File: src/rtl/irq_pkg.sv
// Shared constants and state encoding for the 32-source interrupt encoder.
package irq_pkg;

  localparam int NUM_SRC = 32;
  localparam int IDX_W   = 5;

  typedef enum logic [1:0] {
    IDLE = 2'd0,
    REQ  = 2'd1,
    GAP  = 2'd2
  } state_t;

  localparam logic [IDX_W-1:0] IRQ_ID_RST = '0;

endpackage

File: src/rtl/prio_enc32.sv
// Combinational 32-to-5 priority encoder, bit 0 highest priority.
module prio_enc32
  import irq_pkg::*;
(
  input  logic [NUM_SRC-1:0] i_vec,
  output logic [IDX_W-1:0]   o_idx,
  output logic               o_any,
  output logic               o_multi
);

  logic [NUM_SRC-1:0] w_minus1;

  assign w_minus1 = i_vec - {{(NUM_SRC-1){1'b0}}, 1'b1};
  assign o_any    = |i_vec;
  // Clearing the lowest set bit leaves something only if two or more were set.
  assign o_multi  = |(i_vec & w_minus1);

  always_comb begin
    o_idx = '0;
    for (int i = NUM_SRC - 1; i >= 0; i--) begin
      if (i_vec[i]) o_idx = IDX_W'(i);
    end
  end

endmodule

File: src/rtl/irq_encoder32.sv
// Interrupt encoder: edge capture into sticky pending, mask, and valid/ack presentation.
// state | meaning
// IDLE  | no request presented; waiting for en and a masked pending bit
// REQ   | irq_id frozen and presented until ack
// GAP   | one cycle of irq_valid=0 between back-to-back requests
module irq_encoder32
  import irq_pkg::*;
(
  input  logic               clk,
  input  logic               rst_n,
  input  logic               en,
  input  logic [NUM_SRC-1:0] irq_in,
  input  logic [NUM_SRC-1:0] mask,
  input  logic               ack,
  input  logic               clr_all,
  output logic               irq_valid,
  output logic [IDX_W-1:0]   irq_id,
  output logic [NUM_SRC-1:0] pending,
  output logic               irq_multi
);

  logic [NUM_SRC-1:0] r_prev_irq;
  logic [NUM_SRC-1:0] r_pending;
  logic               r_valid;
  logic [IDX_W-1:0]   r_id;
  logic               r_multi;
  state_t             r_state;

  logic [NUM_SRC-1:0] w_rise;
  logic [NUM_SRC-1:0] w_clr;
  logic [NUM_SRC-1:0] w_mp;
  logic [NUM_SRC-1:0] w_pending_nxt;
  logic [IDX_W-1:0]   w_idx;
  logic               w_any;
  logic               w_multi;
  logic               w_ack_acc;
  state_t             w_state_nxt;
  logic               w_valid_nxt;
  logic [IDX_W-1:0]   w_id_nxt;

  assign w_rise    = irq_in & ~r_prev_irq;
  assign w_mp      = r_pending & mask;
  assign w_ack_acc = (r_state == REQ) && ack;

  always_comb begin
    w_clr = '0;
    if (w_ack_acc) w_clr[r_id] = 1'b1;
    if (clr_all)   w_clr = '1;
  end

  // OR-ing the rise after the clear keeps an event that lands on the clearing edge.
  assign w_pending_nxt = (r_pending & ~w_clr) | w_rise;

  prio_enc32 u_prio (
    .i_vec   (w_mp),
    .o_idx   (w_idx),
    .o_any   (w_any),
    .o_multi (w_multi)
  );

  always_comb begin
    w_state_nxt = r_state;
    w_valid_nxt = r_valid;
    w_id_nxt    = r_id;
    case (r_state)
      IDLE: begin
        w_valid_nxt = 1'b0;
        if (en && w_any) begin
          w_state_nxt = REQ;
          w_valid_nxt = 1'b1;
          w_id_nxt    = w_idx;
        end
      end
      REQ: begin
        w_valid_nxt = 1'b1;
        if (ack) begin
          w_state_nxt = GAP;
          w_valid_nxt = 1'b0;
        end
      end
      GAP: begin
        w_state_nxt = IDLE;
        w_valid_nxt = 1'b0;
      end
      default: begin
        w_state_nxt = IDLE;
        w_valid_nxt = 1'b0;
      end
    endcase
  end

  always_ff @(posedge clk or negedge rst_n) begin
    if (!rst_n) begin
      r_state    <= IDLE;
      r_valid    <= 1'b0;
      r_id       <= IRQ_ID_RST;
      r_prev_irq <= '0;
      r_pending  <= '0;
      r_multi    <= 1'b0;
    end else begin
      r_state    <= w_state_nxt;
      r_valid    <= w_valid_nxt;
      r_id       <= w_id_nxt;
      r_prev_irq <= irq_in;
      r_pending  <= w_pending_nxt;
      r_multi    <= w_multi;
    end
  end

  assign irq_valid = r_valid;
  assign irq_id    = r_id;
  assign pending   = r_pending;
  assign irq_multi = r_multi;

endmodule

File: config.mk
export PLATFORM = asap7
export DESIGN_NAME = irq_encoder32
export DESIGN_NICKNAME = d
export VERILOG_FILES = /design/src/rtl/irq_pkg.sv /design/src/rtl/prio_enc32.sv /design/src/rtl/irq_encoder32.sv
export SDC_FILE = /design/constraint.sdc
export NUM_CORES = 1
export LEC_CHECK = 0
export ABC_AREA = 1
export BUFFER_PORTS_ARGS = -buffer_cell BUFx2_ASAP7_75t_R
export CORE_UTILIZATION = 45
export CORNER = WC
export DETAILED_ROUTE_END_ITERATION = 10
export PLACE_DENSITY = 0.69
export SYNTH_ARGS = -nofsm -noshare
export SYNTH_HDL_FRONTEND = slang
export SYNTH_HIERARCHICAL = 1
export SYNTH_MINIMUM_KEEP_SIZE = 0
export SYNTH_SLANG_ARGS = --single-unit
File: constraint.sdc
# times in ps, capacitances in fF
create_clock -name clk -period 925 [get_ports clk]
set_input_delay 185 -clock clk [delete_from_list [all_inputs] [get_ports clk]]
set_output_delay 185 -clock clk [all_outputs]
set_load 0.5 [all_outputs]
==> results.py <==
metrics = {
    "timing": {
        "rsz0062_at_grt": "false",
        "min_period_over_period_pct": 61.9,
        "finClkSkew_ps": 5.81,
        "setup_viol": 0,
        "hold_viol": 0,
        "slew_viol_final": 0,
        "setup_tns_ps": 0,
        "clock.fmax_mhz": 1750,
        "slew_headroom_pct": 26.4,
        "period_needed_ps": 573,
        "worst-slew-pin-transition_ps": 235,
    },
    "run": {
        "max_cap_violations": 0,
    },
    "floorplanning": {
        "dieHeight_um": 14.1,
        "dieArea_um2": 199,
        "fp-row-count": 44,
        "die_x_um": 14.1,
        "core_area_um2": 143,
        "start_util_pct": 46.2,
        "io_pins": 108,
    },
    "final_layout": {
        "regArea_um2": 27.7,
        "area_growth_pct": 19.9,
        "fin_cells": 715,
        "num_antenna_cells": 0,
        "fillers": 768,
        "final_nets": 695,
        "fin_util_pct": 55.3,
        "multi_input_area_um2": 32.2,
        "drive_gt1_share_pct": 34.6,
    },
    "placed_design": {
        "gp_congestion": 0.566,
        "dp_hpwl_mm": 1.06,
        "dp.cells": 703,
        "io_buffers": 107,
    },
    "route": {
        "drt-pass1-iter-count": 2,
        "vias": 4337,
        "vias_per_cell": 6.07,
        "ant_nets": 0,
        "wl_mm": 1.32,
        "drtIter0Drc": 77,
        "drc": 0,
        "wl_per_cell_um": 1.84,
    },
    "global_route": {
        "top_usage_layer": "M2",
        "track_usage_pct": 8.49,
        "m3_usage_pct": 16.5,
        "grt_pass1_vias": 4366,
        "grtUsagem4_pct": 3.20,
        "grt_pass1_wl_mm": 2.09,
        "grtUsagem2_pct": 18.2,
        "grt-ovfl-total": 0,
        "grt_max_degree": 40,
    },
    "hold_path": {
        "min_path_type": "reg2reg",
    },
    "synth": {
        "ys.flop_type": "DFFASRHQNx1",
        "syn_area_um2": 66.0,
        "synth-seq-cells": 73,
        "ys_warn_count": 33,
        "async_reset_ff_share_pct": 100,
        "synth_cells": 443,
        "synth.avg_cell_area_um2": 0.149,
        "ys_types": 38,
        "yosysSeqAreaShare_pct": 41.9,
    },
    "power_and_ir_drop": {
        "seqPwrFrac_pct": 37.6,
        "switchingPower_mw": 0.0811,
        "switching_share_pct": 40.8,
        "powerDensity_nw_per_um2": 2510,
        "comb_power_share_pct": 39.4,
        "clock_power_share_pct": 23.0,
        "p_leak_nw": 686,
        "internal_power_mw": 0.117,
        "peakVddDrop_mv": 0.996,
    },
    "clock_network": {
        "post_cts_resized": 0,
        "cts_tree": "built",
        "clk_transition_reported_paths_ps": 31,
        "cts.path.max_buffers": 2,
        "cts_setup_buffers": 0,
        "h-tree-depth": 3,
        "cts_sinks": 73,
        "postCtsHoldBufs": 0,
        "cts_root_buf": "BUFx4",
        "insertion_delay_ps": 92,
        "numCtsBuffers": 9,
    },
    "worst_setup_path": {
        "cp_cell_sequence": "INVx1 > AND2x2 > INVx2 > NAND2x1 > NOR2x1 > AND2x2 > AND3x4 > NAND2x2 > OR3x1 > OR3x1 > AND4x2 > NAND2x1 > OAI21x1",
        "worstPathRequired_ps": 981,
        "slowest_delay_ps": 91,
        "endpoint_kind": "flop",
        "cp_data_arrival_time_ps": 629,
        "startpoint_type": "flop",
        "cp_max_fo": 12,
        "slowest_stage": "AND4x2",
        "crit_type": "reg2reg",
    },
    "run_status": {
        "outcome": "finished, final reports clean",
    },
}
[per-stage QoR]
step	hold slack, ps	cell area [um^2]	setup slack (ps)	power, mW
2_1_floorplan	92.9	69.2	315	0.143
3_3_place_gp	93.8	77.7	271	0.154
3_5_place_dp	95.0	77.7	266	0.155
4_1_cts	89.3	79.2	349	0.200
5_1_grt	84.0	79.2	321	0.206
6_report	90.7	79.2	352	0.199
[power by group through the flow]
stage	Combinational (mW)	Sequential (mW)	Clock [mW]
after floorplan	0.0714	0.0714	0
after global placement	0.0778	0.0763	0
after detailed placement	0.0786	0.0764	0
after CTS	0.0788	0.0749	0.0463
after global routing	0.0824	0.0753	0.0487
final	0.0783	0.0748	0.0457
[final cells by class]
cell class,count,share of cell area [%]
multi-input combinational,281,40.7
inverter,76,4.86
tap,88,3.24
sequential,73,35.0
clock buffer,12,1.86
tie,73,4.03
timing repair buffer,112,10.3
[cells by family (layout without fill, tap and decap cells)]
| kind of cell | after synthesis | in the layout | synth area share [%] |
|---|---|---|---|
| simple gates | 198 | 198 | 33.8 |
| buf+inv | 88 | 200 | 9.23 |
| flops | 73 | 73 | 41.9 |
| compound gates | 70 | 70 | 12.4 |
| fa+ha+maj | 13 | 13 | 2.58 |
| other cells | 1 | 73 | 0.0662 |
[cell usage in the layout (no fill, tap or decap), drive strengths merged]
cell	count
OAI22	1
OR5	1
DFFASRHQN	73
NOR2	13
MAJ	13
AO21	4
AND3	8
NAND2	83
OR4	3
OAI21	48
OA21	1
INV	76
TIEHI	73
NAND3	7
BUF	124
AOI21	13
NOR3	32
AND4	1
OA211	1
AOI211	2
OR3	9
AND2	41
[metal layers]
metal / part of all wire (%) / wire length [um]
M7: 0 / 0
M2: 38 / 501
M5: 5.5 / 73
M6: 0 / 0
M3: 48 / 631
M4: 8.4 / 111
[final timing paths]
| path | slack, ps | from | cells after the start | end |
|---|---|---|---|---|
| setup / recovery | 352 | pending[22]$_DFF_PN0_ | 13 | irq_id[1]$_DFFE_PN0P_ |
| hold / removal | 91 | r_prev_irq[0]$_DFF_PN0_ | 2 | pending[0]$_DFF_PN0_ |
| setup reg to reg | 352 | pending[22]$_DFF_PN0_ | 13 | irq_id[1]$_DFFE_PN0P_ |
| hold reg to reg | 91 | r_prev_irq[0]$_DFF_PN0_ | 2 | pending[0]$_DFF_PN0_ |
| max in group asynchronous | 602 | rst_n | 2 | pending[12]$_DFF_PN0_ |
| min in group asynchronous | 115 | rst_n | 1 | r_prev_irq[1]$_DFF_PN0_ |
[state kept, by name (all words and copies together) (netlist names)]
| signal | flops |
|---|---|
| irq_id | 5 |
| pending | 32 |
| irq_multi | 1 |
| r_state | 2 |
| irq_valid | 1 |
| r_prev_irq | 32 |
[critical path, delay by kind of cell, from the launching register on]
| kind | cells | cell delay, ps |
|---|---|---|
| AOI/OAI and AO/OA | 1 | 16 |
| DFF | 1 | 89 |
| and+or+nand+nor | 10 | 381 |
| buffers and inverters | 2 | 47 |
[synth_stat cells (all sizes together), types with 2 or more instances]
library cell	count	area, um^2
INV	76	3.83
MAJ	13	1.71
AO21	4	0.350
AND3	8	1.17
DFFASRHQN	73	27.7
NOR2	13	1.43
OAI21	48	5.60
OR4	3	0.306
NAND3	7	1.91
NOR3	32	5.13
NAND2	83	7.67
AOI211	2	0.350
AOI21	13	1.52
OR3	9	0.787
AND2	41	3.70
BUF	12	2.26
(Power assumes the default switching activity.)
